## src/rtl/xbar_return_arbiter.sv

```systemverilog
// rtl/xbar_return_arbiter.sv - per-master return-path (R/B) slave arbiter for the crossbar
//
// Purpose: watches the front entry of every slave-side return FIFO and picks,
// round-robin, one slave whose front entry is addressed to this master. The
// granted slave then pops into this master's return FIFO. With lock_burst=1
// (R channel) the grant is held until a beat with last=1 moves. With
// lock_burst=0 (B channel) the grant is released after every beat.
//
// Ports:
//   ACLK                clock
//   ARESETn             synchronous active-low reset
//   slave_fifo_empty    per-slave return FIFO empty flag
//   slave_dest_master   per-slave destination master of the front entry
//   slave_front_last    per-slave last flag of the front entry
//   master_fifo_full    this master's return FIFO is full
//   grant_slave_number  granted slave index; the value 'slaves' means no grant
//   push_to_fifo        the granted slave's front entry transfers this cycle
//   beat_count          beats moved in the current grant, including this
//                       cycle's beat; saturates at 255
module xbar_return_arbiter #(
    parameter int masters            = 2,
    parameter int slaves             = 2,
    parameter int i_am_master_number = 0,
    parameter int lock_burst         = 1,
    localparam int MW = (masters > 1) ? $clog2(masters) : 1,
    localparam int SW = (slaves > 1) ? $clog2(slaves) : 1,
    localparam int GW = $clog2(slaves) + 1
) (
    input  logic          ACLK,
    input  logic          ARESETn,
    input  logic          slave_fifo_empty  [0:slaves-1],
    input  logic [MW-1:0] slave_dest_master [0:slaves-1],
    input  logic [slaves-1:0] slave_front_last,
    input  logic          master_fifo_full,
    output logic [GW-1:0] grant_slave_number,
    output logic          push_to_fifo,
    output logic [7:0]    beat_count
);

    typedef enum logic {
        IDLE  = 1'b0,
        GRANT = 1'b1
    } state_t;

    state_t      state_q, state_d;
    logic [SW-1:0] gsel_q, gsel_d;
    logic [SW-1:0] rr_ptr_q, rr_ptr_d;
    logic [7:0]  count_q, count_d;

    logic [slaves-1:0] req;
    logic        pick_valid;
    logic [SW-1:0] pick_idx;
    logic [SW:0] cand;
    logic        release_grant;

    for (genvar i = 0; i < slaves; i++) begin : g_req
        assign req[i] = ~slave_fifo_empty[i] &
                        (slave_dest_master[i] == MW'(i_am_master_number));
    end

    // Round-robin pick: scan downwards so the last hit written is the first
    // requester at or after rr_ptr_q (modulo slaves).
    always_comb begin
        pick_valid = 1'b0;
        pick_idx   = '0;
        cand       = '0;
        for (int k = slaves - 1; k >= 0; k--) begin
            cand = {1'b0, rr_ptr_q} + (SW+1)'(k);
            if (cand >= (SW+1)'(slaves)) begin
                cand = cand - (SW+1)'(slaves);
            end
            if (req[cand[SW-1:0]]) begin
                pick_valid = 1'b1;
                pick_idx   = cand[SW-1:0];
            end
        end
    end

    // A request that drops mid-burst simply stalls the push; no re-arbitration.
    assign push_to_fifo  = (state_q == GRANT) & req[gsel_q] & ~master_fifo_full;
    assign release_grant = push_to_fifo & ((lock_burst == 0) | slave_front_last[gsel_q]);

    // The sentinel is produced here rather than stored, so gsel_q only ever
    // holds a legal slave index.
    assign grant_slave_number = (state_q == GRANT) ? GW'(gsel_q) : GW'(slaves);
    assign beat_count = (push_to_fifo && (count_q != 8'hFF)) ? count_q + 8'd1 : count_q;

    always_comb begin
        state_d  = state_q;
        gsel_d   = gsel_q;
        rr_ptr_d = rr_ptr_q;
        count_d  = count_q;
        case (state_q)
            IDLE: begin
                if (pick_valid) begin
                    state_d = GRANT;
                    gsel_d  = pick_idx;
                end
            end
            GRANT: begin
                if (push_to_fifo) begin
                    count_d = beat_count;
                end
                if (release_grant) begin
                    state_d  = IDLE;
                    count_d  = 8'd0;
                    rr_ptr_d = (gsel_q == SW'(slaves - 1)) ? '0 : gsel_q + 1'b1;
                end
            end
            default: begin
                state_d = IDLE;
            end
        endcase
    end

    always_ff @(posedge ACLK) begin
        if (!ARESETn) begin
            state_q  <= IDLE;
            gsel_q   <= '0;
            rr_ptr_q <= '0;
            count_q  <= 8'd0;
        end else begin
            state_q  <= state_d;
            gsel_q   <= gsel_d;
            rr_ptr_q <= rr_ptr_d;
            count_q  <= count_d;
        end
    end

endmodule

```

## config.mk

```make
export PLATFORM = ihp-sg13g2
export DESIGN_NAME = xbar_return_arbiter
export DESIGN_NICKNAME = d
export VERILOG_FILES = /design/src/rtl/xbar_return_arbiter.sv
export SDC_FILE = /design/constraint.sdc
export NUM_CORES = 1
export LEC_CHECK = 0
export ABC_AREA = 1
export ABC_CLOCK_PERIOD_IN_PS = 2000
export BUFFER_PORTS_ARGS = -buffer_cell sg13g2_buf_4
export CAP_MARGIN = 20
export CORE_AREA = 20 20 83 86
export DETAILED_ROUTE_END_ITERATION = 8
export DIE_AREA = 0 0 103 106
export GPL_TIMING_DRIVEN = 0
export HOLD_SLACK_MARGIN = 0.15
export PLACE_DENSITY = 0.6
export SYNTH_ARGS = -nofsm -noshare
export SYNTH_HDL_FRONTEND = slang
export SYNTH_SLANG_ARGS = --single-unit
```

## constraint.sdc

```tcl
create_clock -name ACLK -period 2 [get_ports ACLK]
set_input_delay 0.6 -clock ACLK [delete_from_list [all_inputs] [get_ports ACLK]]
set_output_delay 0.6 -clock ACLK [all_outputs]
set_load 0.05 [all_outputs]
```

## ihp-sg13g2_excerpts/config.mk

```make
# From ihp-sg13g2/config.mk (excerpt)
# The design's config.mk overrides what is set with ?=.
export DONT_USE_CELLS += \
sg13g2_lgcp_1 \
sg13g2_sighold \
sg13g2_slgcp_1 \
sg13g2_dfrbp_2
export CORE_MARGIN ?= 17.5
export PLACE_DENSITY ?= 0.65
export MIN_ROUTING_LAYER    ?= Metal2
export MAX_ROUTING_LAYER    ?= Metal5
```

## ihp-sg13g2_excerpts/tech.lef

```lef
# From ihp-sg13g2/lef/sg13g2_tech.lef (excerpt)
LAYER Metal2
  TYPE ROUTING ;
  DIRECTION VERTICAL ;
  PITCH 0.48 ;
  WIDTH 0.20 ;
END Metal2
LAYER Metal3
  TYPE ROUTING ;
  DIRECTION HORIZONTAL ;
  PITCH 0.42 ;
  WIDTH 0.20 ;
END Metal3
LAYER Metal4
  TYPE ROUTING ;
  DIRECTION VERTICAL ;
  PITCH 0.48 ;
  WIDTH 0.20 ;
END Metal4
LAYER Metal5
  TYPE ROUTING ;
  DIRECTION HORIZONTAL ;
  PITCH 0.42 ;
  WIDTH 0.20 ;
END Metal5
# From ihp-sg13g2/lef/sg13g2_stdcell.lef (excerpt)
SITE CoreSite
  CLASS CORE ;
  SIZE 0.48 BY 3.78 ;
END CoreSite
```

## ihp-sg13g2_excerpts/setRC.tcl

```tcl
# From ihp-sg13g2/setRC.tcl (excerpt)
# Resistance in kohm and capacitance in pF, per um of wire. Final timing uses extracted values instead.
set_layer_rc -layer Metal2 -resistance 2.53519E-03 -capacitance 1.69121E-04
set_layer_rc -layer Metal3 -resistance 1.54329E-03 -capacitance 1.82832E-04
set_layer_rc -layer Metal4 -resistance 6.31424E-04 -capacitance 1.66454E-04
set_layer_rc -layer Metal5 -resistance 6.84051E-04 -capacitance 8.57431E-05
set_wire_rc -signal -resistance 2.07259E-03 -capacitance 1.73072E-04
set_wire_rc -clock -resistance 2.48603E-03 -capacitance 1.44812E-04
```

## ihp-sg13g2_excerpts/cells.lib

```liberty
/* An excerpt, not the whole library; the values are those that the flow read. Cells: for some kinds
   of gate, the type with the most instances after synthesis of run 1. Some cells of the worst setup
   path after layout of run 1 are included. Some of that path's arcs have their delay table, with
   only the index points near the path's slews and loads. Further tables are examples, with their
   first few index points only. Everything else is left out. */
/* ihp-sg13g2/lib/sg13g2_stdcell_typ_1p20V_25C.lib */
library (sg13g2_stdcell_typ_1p20V_25C) {
  delay_model : table_lookup;
  capacitive_load_unit (1,pf);
  leakage_power_unit : "1pW";
  time_unit : "1ns";
  voltage_unit : "1V";
  nom_temperature : 25;
  nom_voltage : 1.2;
  operating_conditions (sg13g2_stdcell_typ_1p20V_25C) {
    process : 1;
    temperature : 25;
    voltage : 1.2;
  }
  lu_table_template (TIMING_DELAY_7x7ds1) {
    variable_1 : input_net_transition;
    variable_2 : total_output_net_capacitance;
  }
  power_lut_template (passive_POWER_7x1ds1) {
    variable_1 : input_transition_time;
  }
  cell (sg13g2_a21oi_1) {
    area : 9.072;
    cell_leakage_power : 114.477;
    pin (Y) {
      direction : "output";
      function : "!((A1*A2)+B1)";
    }
    pin (A1) {
      direction : "input";
      capacitance : 0.00301392;
    }
    pin (A2) {
      direction : "input";
      capacitance : 0.00304949;
    }
    pin (B1) {
      direction : "input";
      capacitance : 0.00287829;
    }
  }
  cell (sg13g2_and2_1) {
    area : 9.072;
    pin (X) {
      direction : "output";
      function : "(A*B)";
      timing () {
        related_pin : "A";
        timing_sense : positive_unate;
        timing_type : combinational;
        cell_fall (TIMING_DELAY_7x7ds1) {
          index_1 ("0.0186, 0.0966");
          index_2 ("0.001, 0.0234");
          values ( \
            "0.0563805, 0.112298", \
            "0.0899375, 0.147249" \
          );
        }
      }
    }
    pin (A) {
      direction : "input";
      capacitance : 0.00254256;
    }
    pin (B) {
      direction : "input";
      capacitance : 0.00253612;
    }
  }
  cell (sg13g2_buf_2) {
    area : 9.072;
    pin (X) {
      direction : "output";
      function : "A";
      timing () {
        related_pin : "A";
        timing_sense : positive_unate;
        timing_type : combinational;
        cell_fall (TIMING_DELAY_7x7ds1) {
          index_1 ("0.0966, 0.174");
          index_2 ("0.001, 0.0468");
          values ( \
            "0.0973287, 0.160149", \
            "0.121182, 0.185907" \
          );
        }
      }
    }
    pin (A) {
      direction : "input";
      capacitance : 0.00261926;
    }
  }
  cell (sg13g2_dfrbpq_1) {
    area : 48.9888;
    cell_leakage_power : 510.516;
    pin (Q) {
      direction : "output";
      function : "IQ";
    }
    pin (CLK) {
      direction : "input";
      capacitance : 0.00276968;
      internal_power () {
        rise_power (passive_POWER_7x1ds1) {
          index_1 ("0.0186, 0.0966");
          values ( \
            "0.0110468, 0.0106605" \
          );
        }
      }
    }
    pin (D) {
      direction : "input";
      capacitance : 0.00141962;
    }
    pin (RESET_B) {
      direction : "input";
      capacitance : 0.00508666;
    }
    ff (IQ,IQN) {
      clear : "RESET_B'";
      clocked_on : "CLK";
      next_state : "D";
    }
  }
  cell (sg13g2_inv_1) {
    area : 5.4432;
    cell_leakage_power : 63.0032;
    pin (Y) {
      direction : "output";
      function : "!(A)";
    }
    pin (A) {
      direction : "input";
      capacitance : 0.00286745;
    }
  }
  cell (sg13g2_nand2_1) {
    area : 7.2576;
    cell_leakage_power : 81.2456;
    pin (Y) {
      direction : "output";
      function : "!(A*B)";
    }
    pin (A) {
      direction : "input";
      capacitance : 0.00288593;
    }
    pin (B) {
      direction : "input";
      capacitance : 0.00297812;
    }
  }
  cell (sg13g2_nand3_1) {
    area : 9.072;
    pin (Y) {
      direction : "output";
      function : "!(A*B*C)";
      timing () {
        related_pin : "A";
        timing_sense : negative_unate;
        timing_type : combinational;
        cell_fall (TIMING_DELAY_7x7ds1) {
          index_1 ("0.0186, 0.0966, 0.174");
          index_2 ("0.001, 0.0234");
          values ( \
            "0.0439296, 0.180243", \
            "0.0694206, 0.217081", \
            "0.0856332, 0.252329" \
          );
        }
      }
    }
    pin (A) {
      direction : "input";
      capacitance : 0.00287977;
    }
    pin (B) {
      direction : "input";
      capacitance : 0.00300949;
    }
    pin (C) {
      direction : "input";
      capacitance : 0.00297917;
    }
  }
  cell (sg13g2_nor2_1) {
    area : 7.2576;
    cell_leakage_power : 82.9235;
    pin (Y) {
      direction : "output";
      function : "!(A+B)";
    }
    pin (A) {
      direction : "input";
      capacitance : 0.00304068;
    }
    pin (B) {
      direction : "input";
      capacitance : 0.00291906;
    }
  }
  cell (sg13g2_nor2_2) {
    area : 10.8864;
    pin (Y) {
      direction : "output";
      function : "!(A+B)";
      timing () {
        related_pin : "A";
        timing_sense : negative_unate;
        timing_type : combinational;
        cell_rise (TIMING_DELAY_7x7ds1) {
          index_1 ("0.0186, 0.0966");
          index_2 ("0.001, 0.0234, 0.039");
          values ( \
            "0.0393946, 0.106203, 0.15156", \
            "0.0627281, 0.136898, 0.183051" \
          );
        }
      }
    }
    pin (A) {
      direction : "input";
      capacitance : 0.00580332;
    }
    pin (B) {
      direction : "input";
      capacitance : 0.00560432;
    }
  }
}
```

=== Word level (Yosys, flattened, before mapping) ===
Index checks and enable logic that the tools add are counted.

* Output and inout port bits: 11
* Bits of input ports: 9
* Bits in registers: 11
* Word-level logic and storage cells: 53

* Eq/ne operators: 1
* Add/subtract/negate cells: 5
* Reductions and logical operators: 5
* Bitwise logic cells: 11
* $lt $le $gt $ge: 5
* Multiplexer cells: 22

{| class="wikitable"
|+ Operator list
! cell !! count
|-
| 2-to-1 mux 8 bit || 3
|-
| 2-to-1 mux 1 bit || 17
|-
| adder 8 x 1 -> 8 bit, second input constant || 1
|-
| inequality test 8 bit, second input constant || 1
|-
| less-than comparator 1 x 2 -> 1 bit, second input constant || 3
|-
| inverter 1 bit || 6
|-
| AND reduction 2 bit || 3
|-
| AND 1 bit || 5
|-
| adder 1 x 1 -> 2 bit, second input constant || 1
|-
| >= comparator 1 x 2 -> 1 bit, second input constant || 1
|-
| >= comparator 2 bit, second input constant || 1
|-
| 2-to-1 mux 2 bit || 1
|-
| case mux 1 bit (2 select lines) || 1
|-
| nonzero test 2 bit || 1
|-
| subtractor 1 bit, second input constant || 2
|-
| adder 1 bit, second input constant || 1
|-
| logical AND 1 bit || 1
|}

=== Depth between registers and ports, before layout ===
Gate-level depths: netlist of run 1.

* Word-level depth: 10
* Depth in mapped cells: 9
* Gate-level depth less buffers: 9

=== Least setup slack after synthesis of run 1 ===
OpenSTA, ideal clock, no wires.

* Path type: input -> output
* From: input port slave_fifo_empty[0] (netlist bit)
* To: output port beat_count[1]
* Path buffers: 0
* Data required time: 1.400 ns
* Setup slack: -0.103 ns
* Cell stages on the path: 7
* Arrival: 1.503 ns
* Cell sequence: nor2_2 -> nand2_2 -> nand2_2 -> nand2_2 -> inv_1 -> a21oi_1 -> nor2_1

* Longest elaborated chain between the ends: 8

{| class="wikitable"
|+ RTL lines
! item !! RTL line !! source
|-
| from (decl) || 31 || <nowiki>input logic slave_fifo_empty [0:slaves-1],</nowiki>
|-
| inverter 1 bit || 57 || <nowiki>assign req[i] = ~slave_fifo_empty[i] &</nowiki>
|-
| AND 1 bit || 57 ||
|-
| 2-to-1 mux 1 bit (implied by the code) (2 in a row) || 80 || <nowiki>assign push_to_fifo = (state_q == GRANT) & req[gsel_q] & ~master_fifo_full;</nowiki>
|-
| AND 1 bit (2 in a row) || 80 ||
|-
| named net push_to_fifo || 36 || <nowiki>output logic push_to_fifo,</nowiki>
|-
| logical AND 1 bit || 86 || <nowiki>assign beat_count = (push_to_fifo && (count_q != 8'hFF)) ? count_q + 8'd1 : count_q;</nowiki>
|-
| 2-to-1 mux 8 bit || 86 ||
|-
| to (decl) || 37 || <nowiki>output logic [7:0] beat_count</nowiki>
|}

The timed path passes the listed nets, and every way through them passes these cells. The select of a mux whose other input is x is not followed.

=== Worst setup path after layout of run 1 ===
* From: input port slave_dest_master[0] (netlist bit)
* To: output port beat_count[4]

* Longest elaborated chain between the ends: 8

{| class="wikitable"
|+ RTL lines
! item !! RTL line !! source
|-
| from (decl) || 32 || <nowiki>input logic [MW-1:0] slave_dest_master [0:slaves-1],</nowiki>
|-
| inverter 1 bit || 58 || <nowiki>(slave_dest_master[i] == MW'(i_am_master_number));</nowiki>
|-
| AND 1 bit || 57 ||
|-
| 2-to-1 mux 1 bit (implied by the code) (2 in a row) || 80 ||
|-
| AND 1 bit (2 in a row) || 80 ||
|-
| logical AND 1 bit || 86 ||
|-
| 2-to-1 mux 8 bit || 86 ||
|}

No other way between the ends. The select of a mux whose other input is x is not followed.

=== Cells and area after synthesis of run 1, for the excerpt's cell types ===
{| class="wikitable"
|+ Cells by type
! library cell !! count !! total area (um^2)
|-
| inv_1 || 16 || 87.1
|-
| dfrbpq_1 || 11 || 538.9
|-
| nand2_1 || 11 || 79.8
|-
| nor2_1 || 7 || 50.8
|-
| a21oi_1 || 6 || 54.4
|-
| nand3_1 || 6 || 54.4
|-
| nor2_2 || 3 || 32.7
|-
| and2_1 || 2 || 18.1
|-
| other types (13) || 22 || 254.0
|-
| all cells || 84 || 1170.3
|}

=== Cell delays on the worst setup path of the routed design of run 1 ===
Loads are pin plus wire capacitance. Wire resistance can move a delay away from a plain table lookup.

* Path type: input -> output
* Arrival at the input port: 0.6000 ns

{| class="wikitable"
|+ Arc by arc
! library cell !! pins !! transitions !! wire delay to the input (ns) !! slew at the input (ns) !! fanout !! load capacitance (pF) !! arc delay (ns) !! output arrival (ns)
|-
| buf_4 || A to X || fall to fall || 0.0001 || 0.0001 || 1 || 0.0070 || 0.0577 || 0.6578
|-
| nor2_2 || A to Y || fall to rise || 0.0001 || 0.0200 || 2 || 0.0093 || 0.0646 || 0.7224
|-
| nand2_2 || A to Y || rise to fall || 0.0001 || 0.0545 || 1 || 0.0072 || 0.0522 || 0.7747
|-
| nand2_2 || B to Y || fall to rise || 0.0001 || 0.0427 || 1 || 0.0075 || 0.0422 || 0.8170
|-
| nand2_2 || A to Y || rise to fall || 0.0001 || 0.0324 || 2 || 0.0099 || 0.0517 || 0.8688
|-
| nor3_2 || C to Y || fall to rise || 0.0001 || 0.0436 || 1 || 0.0099 || 0.0943 || 0.9632
|-
| buf_8 || A to X || rise to rise || 0.0001 || 0.0974 || 5 || 0.0352 || 0.1074 || 1.0706
|-
| buf_8 || A to X || rise to rise || 0.0006 || 0.0332 || 3 || 0.0148 || 0.0683 || 1.1396
|-
| nand3_1 || A to Y || rise to fall || 0.0002 || 0.0214 || 2 || 0.0096 || 0.0975 || 1.2372
|-
| buf_2 || A to X || fall to fall || 0.0001 || 0.1096 || 2 || 0.0084 || 0.1116 || 1.3489
|-
| and2_1 || A to X || fall to fall || 0.0001 || 0.0288 || 1 || 0.0094 || 0.0818 || 1.4308
|-
| buf_8 || A to X || fall to fall || 0.0001 || 0.0398 || 1 || 0.0523 || 0.0909 || 1.5218
|}

* Arrival: 1.5226 ns
* Data required time: 1.4000 ns
* Setup slack: -0.1226 ns

==> impl_metrics.tcl, run 1 <==
set metrics [dict create \
    status "complete, but fails checks" \
    violations "setup timing" \
    post-dp-hpwl_um 1780 \
    synth.distinct_cells 21 \
    seqCellArea_um2 539 \
    drt_wl_total_um 2910 \
    overflow 0 \
    drc 0 \
    finalPower_uw 429 \
    period_share_pct 106 \
    die-height_um 106 \
    viasPerCell 4.75 \
    place_ws_ns -0.226 \
    grt_pass1_wl_um 4340 \
    drt-pass1-iter-count 4 \
    layout.nets 156 \
    cts_sinks 11 \
    r2r_slack_ns 0.07 \
    path_depth 12 \
    drive_above_1_share_pct 34.9 \
    startpoint "slave_dest_master[0]" \
    worstMarginPinSlew_ns 0.175 \
    cts_inserted_buffers 3 \
    grt_max_degree 9 \
    worstPathRequired_ns 1.40 \
    multi_input_area_um2 566 \
    io_pins 20 \
    layout_commonest_cell "buf_1" \
    r2r_start "count_q[2]" \
    synth_area_um2 1170 \
    core_area_um2 3770 \
    final_cell_mix "21 x buf_1, 13 x inv_1, 11 x dfrbpq_1, 11 x tiehi, 11 x buf_4" \
    finalNonFillerCells 146 \
    ys_seq_area_share_pct 46.0 \
    hold_class "flip-flop to flip-flop" \
    cp-start-kind "input port" \
    insertion_delay_ns 0.17 \
    num_rows 16 \
    grt_pass1_vias 682 \
    cts_buffer_depth 2 \
    power.leakage_nw 126 \
    rr_worst_depth 21 \
    wl_metal2_um 1810 \
    dpl.cell_count 113 \
    dr_wl_metal4_um 169 \
    antenna_cells 0 \
    final_hold_viol_count 0 \
    ir_drop_v 0.00150 \
    fmax_mhz 471 \
    path_buf_inv 5 \
    rsz0062_at_grt "true" \
    tritoncts "done" \
    path_class "input port to output port" \
    finClkSkew_ns 0.00199 \
    cpPeakStageDelay_ns 0.11 \
    n_tap_cell 0 \
    dieArea_um2 10900 \
    tns_ns -0.508 \
    wl_metal3_um 935 \
    drt-initial-drc-count 50 \
    worstSetupEndpointType "output port" \
    worstPathArrival_ns 1.52 \
    relSlewSlack_pct 93.0 \
    setup_viol_count_final 7 \
    cts-root-buf "buf_2" \
    cts_htree_levels 1 \
    num_vias 693 \
    clk_pin_slew_ns 0.07 \
    r2r_end "count_q[2]" \
    ant_nets 0 \
    io_buffer_count 19 \
    cp_cell_sequence "buf_4 > nor2_2 > nand2_2 > nand2_2 > nand2_2 > nor3_2 > buf_8 > buf_8 > nand3_1 > buf_2 > and2_1 > buf_8" \
    critical_path.slowest_cell "buf_8" \
    dominantRegCellSynth "dfrbpq_1" \
    grt_usage_pct 3.84 \
    maxSlewViolCount 0 \
    syn2layout_area_growth_pct 68.5 \
    syn_inst 84 \
    num-fill-cells 231 \
    initial_utilization_pct 31.0 \
    finalWorstPathRequiredPeriod_ns 2.12 \
    yosysWarnings 1 \
    wl_per_cell_um 19.9 \
    maxCapViolCount 0 \
    fanout_violations 0 \
    antenna_found_initial 0 \
    cp-endpoint "beat_count[4]" \
    p_per_area_nw_per_um2 217 \
    synth-seq-cells 11 \
    utilization_pct 52.3 \
    path_delay_family "simple AND/OR/NAND/NOR gates" \
    place_congestion 0.474 \
    fin_ws_ns -0.123 \
    avgSynthCellArea_um2 13.9 \
    critical_path_peak_fanout 5 \
    fp.dieW_um 103 \
    worstHoldStart "count_q[7]" \
]
## cells in the mapped netlist, types with 2 or more instances
cell type  number  area, µm²
a21oi_1         6       54.4
and2_1          2       18.1
dfrbpq_1       11        539
inv_1          16       87.1
nand2_1        11       79.8
nand2_2         4       43.5
nand2b_1        3       27.2
nand3_1         6       54.4
nor2_1          7       50.8
nor2_2          3       32.7
nor3_1          2       18.1
nor3_2          2       32.7
o21ai_1         2       18.1
xor2_1          2       29.0
## final cells by class
class,count,area share (%)
inverters,16,4.78
clock buffers,3,1.38
flip-flops and latches,11,27.3
tie cells,11,4.05
multi-input cells,56,28.7
repair buffers,48,33.5
clock inverters,1,0.276
## worst register-to-register path: cells and delay by family (launching register included)
family,cells,stage delay [ns]
xor gates and xnor gates,1,0.10
and+or+nand+nor,5,0.42
DFF,1,0.27
buffers and inverters,15,1.01
## kinds of logic (layout without fill, tap and decap cells)
family | count (synthesis) | after routing | share of synthesized area (%)
flip-flops | 11 | 11 | 46.0
AO/OA/AOI/OAI | 8 | 8 | 6.20
other | 1 | 11 | 0.620
XOR/XNOR | 3 | 3 | 3.72
multiplexers | 1 | 1 | 1.55
AND/OR/NAND/NOR | 44 | 44 | 34.4
buffers and inverters | 16 | 68 | 7.44
## how the worst min path moves through the flow
stage | to | slack (ns) | cells past startpoint
detailed placement | count_q[7] | 0.30 | 2
global route | count_q[7] | 0.34 | 2
floorplan | count_q[7] | 0.28 | 2
CTS | count_q[7] | 0.33 | 2
finish | count_q[7] | 0.31 | 2
global placement | rr_ptr_q | 0.30 | 2
## sequential cells by signal (all words and copies together), names as in the netlist
signal,cells
gsel_q,1
state_q,1
rr_ptr_q,1
count_q,8
## what timing repair did
item                       4_1_cts  5_1_grt
resized for setup               13       15
pin swaps                        5        2
setup endpoints to repair        6        9
gates cloned                     0        0
setup buffers                   25        6
hold endpoints to repair         0        0
hold buffers                     0        0
## layer usage
layer   vias up  global-route usage (%)  part of all wire (%)
Metal1      383                       -                     -
Metal2      283                    12.0                    62
Metal3       27                    4.51                    32
Metal4        0                       0                   5.8
Metal5        -                       0                     0
## power by group
part	switching, mW	internal (mW)
clock network	0.0487	0.0316
registers	0.00257	0.299
logic	0.0227	0.0237
## metrics by stage
| stage | cell area [µm²] | hold WS [ns] |
|---|---|---|
| 2_1_floorplan | 1250 | 0.281 |
| 3_3_place_gp | 1520 | 0.302 |
| 3_5_place_dp | 1520 | 0.302 |
| 4_1_cts | 1870 | 0.328 |
| 5_1_grt | 1970 | 0.344 |
| 6_report | 1970 | 0.313 |
Power figures use the tool's default switching activity.
==> run 2: changes to the inputs <==
--- a/config.mk
+++ b/config.mk
@@ -15,6 +15,7 @@
 export GPL_TIMING_DRIVEN = 0
 export HOLD_SLACK_MARGIN = 0.15
 export PLACE_DENSITY = 0.6
+export SKIP_LAST_GASP = 1
 export SYNTH_ARGS = -nofsm -noshare
 export SYNTH_HDL_FRONTEND = slang
 export SYNTH_SLANG_ARGS = --single-unit
==> impl_metrics.tcl, run 2 (synthesis gave the netlist of run 1 again) <==
set metrics [dict create \
    status "complete, but fails checks" \
    violations "setup timing" \
    drc 0 \
    power.leakage_nw 126 \
    maxCapViolCount 0 \
    fanout_violations 0 \
    largest_register_ffs 8 \
    grt_pass1_vias 682 \
    path_buf_inv 7 \
    finalPower_uw 429 \
    wl_metal3_um 933 \
    dieArea_um2 10900 \
    cp_cell_sequence "buf_4 > nor2_2 > nand2_2 > nand2_2 > nand2_2 > nor3_2 > buf_8 > buf_8 > buf_1 > xnor2_1 > buf_1 > inv_2 > buf_8" \
    critical_path.slowest_cell "buf_8" \
    finalWorstPathRequiredPeriod_ns 2.13 \
    utilization_pct 51.9 \
    fp.dieW_um 103 \
    viasPerCell 4.74 \
    worstPathRequired_ns 1.40 \
    grt_usage_pct 3.82 \
    path_delay_family "buffers and inverters" \
    drive_above_1_share_pct 31.5 \
    cts_inserted_buffers 3 \
    drt-initial-drc-count 57 \
    clk_pin_slew_ns 0.07 \
    holdWs_ns 0.313 \
    dr_wl_metal4_um 67 \
    hold_class "flip-flop to flip-flop" \
    cts_htree_levels 1 \
    insertion_delay_ns 0.17 \
    layout_commonest_cell "buf_1" \
    initial_utilization_pct 31.0 \
    overflow 0 \
    cts_hold_buf 0 \
    post-dp-hpwl_um 1780 \
    grt_max_degree 9 \
    top_register "count_q" \
    antenna_cells 0 \
    setup_viol_count_final 7 \
    dpl.cell_count 113 \
    fin_ws_ns -0.125 \
    worstPathArrival_ns 1.53 \
    cts_buffer_depth 2 \
    cts_sinks 11 \
    path_class "input port to output port" \
    num_rows 16 \
    antenna_found_initial 0 \
    layout.nets 156 \
    p_per_area_nw_per_um2 219 \
    drt_wl_total_um 2880 \
    worstSetupEndpointType "output port" \
    wl_per_cell_um 19.7 \
    num_vias 692 \
    cts-root-buf "buf_2" \
    finClkSkew_ns 0.00265 \
    ir_drop_v 0.00182 \
    io_buffer_count 19 \
    finalNonFillerCells 146 \
    io_pins 20 \
    relSlewSlack_pct 93.5 \
    cpPeakStageDelay_ns 0.11 \
    die-height_um 106 \
    num-fill-cells 233 \
    fmax_mhz 470 \
    grt_pass1_wl_um 4330 \
    drt-pass1-iter-count 4 \
    maxSlewViolCount 0 \
    syn2layout_area_growth_pct 67.3 \
    final_hold_viol_count 0 \
    period_share_pct 106 \
    rsz0062_at_grt "true" \
    tritoncts "done" \
    ant_nets 0 \
    wl_metal2_um 1880 \
    worstMarginPinSlew_ns 0.164 \
    final_cell_mix "25 x buf_1, 13 x inv_1, 11 x dfrbpq_1, 11 x tiehi, 11 x buf_4" \
    cp-start-kind "input port" \
    critical_path_peak_fanout 5 \
    place_congestion 0.474 \
    n_tap_cell 0 \
    core_area_um2 3770 \
]
## run 2: cell count changes in the layout (fill, tap and decap cells not counted)
cell and delta:
buf_2 -4, buf_1 +4, nor3_2 -1, nor3_1 +1
## run 2: metal layers
metal / vias up / track usage [%] / share of wire [%]
Metal2: 299 / 12.0 / 65
Metal1: 381 / - / -
Metal4: 0 / 0 / 2.3
Metal5: - / 0 / 0
Metal3: 12 / 4.48 / 32
## run 2: final timing paths
| path | from | cells past startpoint | slack, ns | end |
|---|---|---|---|---|
| setup / recovery | slave_dest_master[0] | 13 | -0.13 | beat_count[2] |
| hold / removal | count_q[7] | 2 | 0.31 | count_q[7] |
| setup reg to reg | count_q[2] | 21 | 0.04 | count_q[2] |
| hold reg to reg | count_q[7] | 2 | 0.31 | count_q[7] |
## run 2: power breakdown
group | switching, mW | internal, mW
combinational | 0.0226 | 0.0237
clock | 0.0493 | 0.0316
sequential | 0.00250 | 0.299
## run 2: worst reg2reg max path, stage by stage, from the launching register on
cell	delay, ns
dfrbpq_1	0.27
nand2_1	0.08
nor2_1	0.12
inv_1	0.05
nor2_1	0.10
nor3_2	0.07
buf_8	0.09
buf_8	0.07
buf_1	0.07
xnor2_1	0.10
buf_1	0.08
buf_1	0.06
buf_1	0.06
buf_1	0.07
buf_1	0.07
buf_1	0.06
buf_1	0.07
buf_1	0.08
buf_1	0.07
buf_1	0.06
buf_1	0.06
nor3_1	0.07
## run 2: area by class of cell
class / instances / area, µm² / share of cell area [%]
Timing Repair Buffer: 48 / 653 / 33.4
Multi-Input combinational cell: 56 / 559 / 28.5
Sequential cell: 11 / 539 / 27.5
Inverter: 16 / 94.3 / 4.82
Tie cell: 11 / 79.8 / 4.08
Clock buffer: 3 / 27.2 / 1.39
Clock inverter: 1 / 5.44 / 0.278
## run 2: per-stage QoR
stage	setup slack [ns]	instance area, µm²	setup TNS, ns
floorplan	-0.0148	1250	-0.0158
global placement	-0.215	1520	-0.883
detailed placement	-0.226	1520	-0.909
CTS	-0.0834	1850	-0.422
global route	-0.200	1960	-1.15
finish	-0.125	1960	-0.529
## run 2: repair_timing
item / CTS / global route
setup buffers: 25 / 6
cloned: 0 / 0
endpoints found under the setup margin: 6 / 9
resized for setup: 11 / 12
pin swaps: 4 / 3
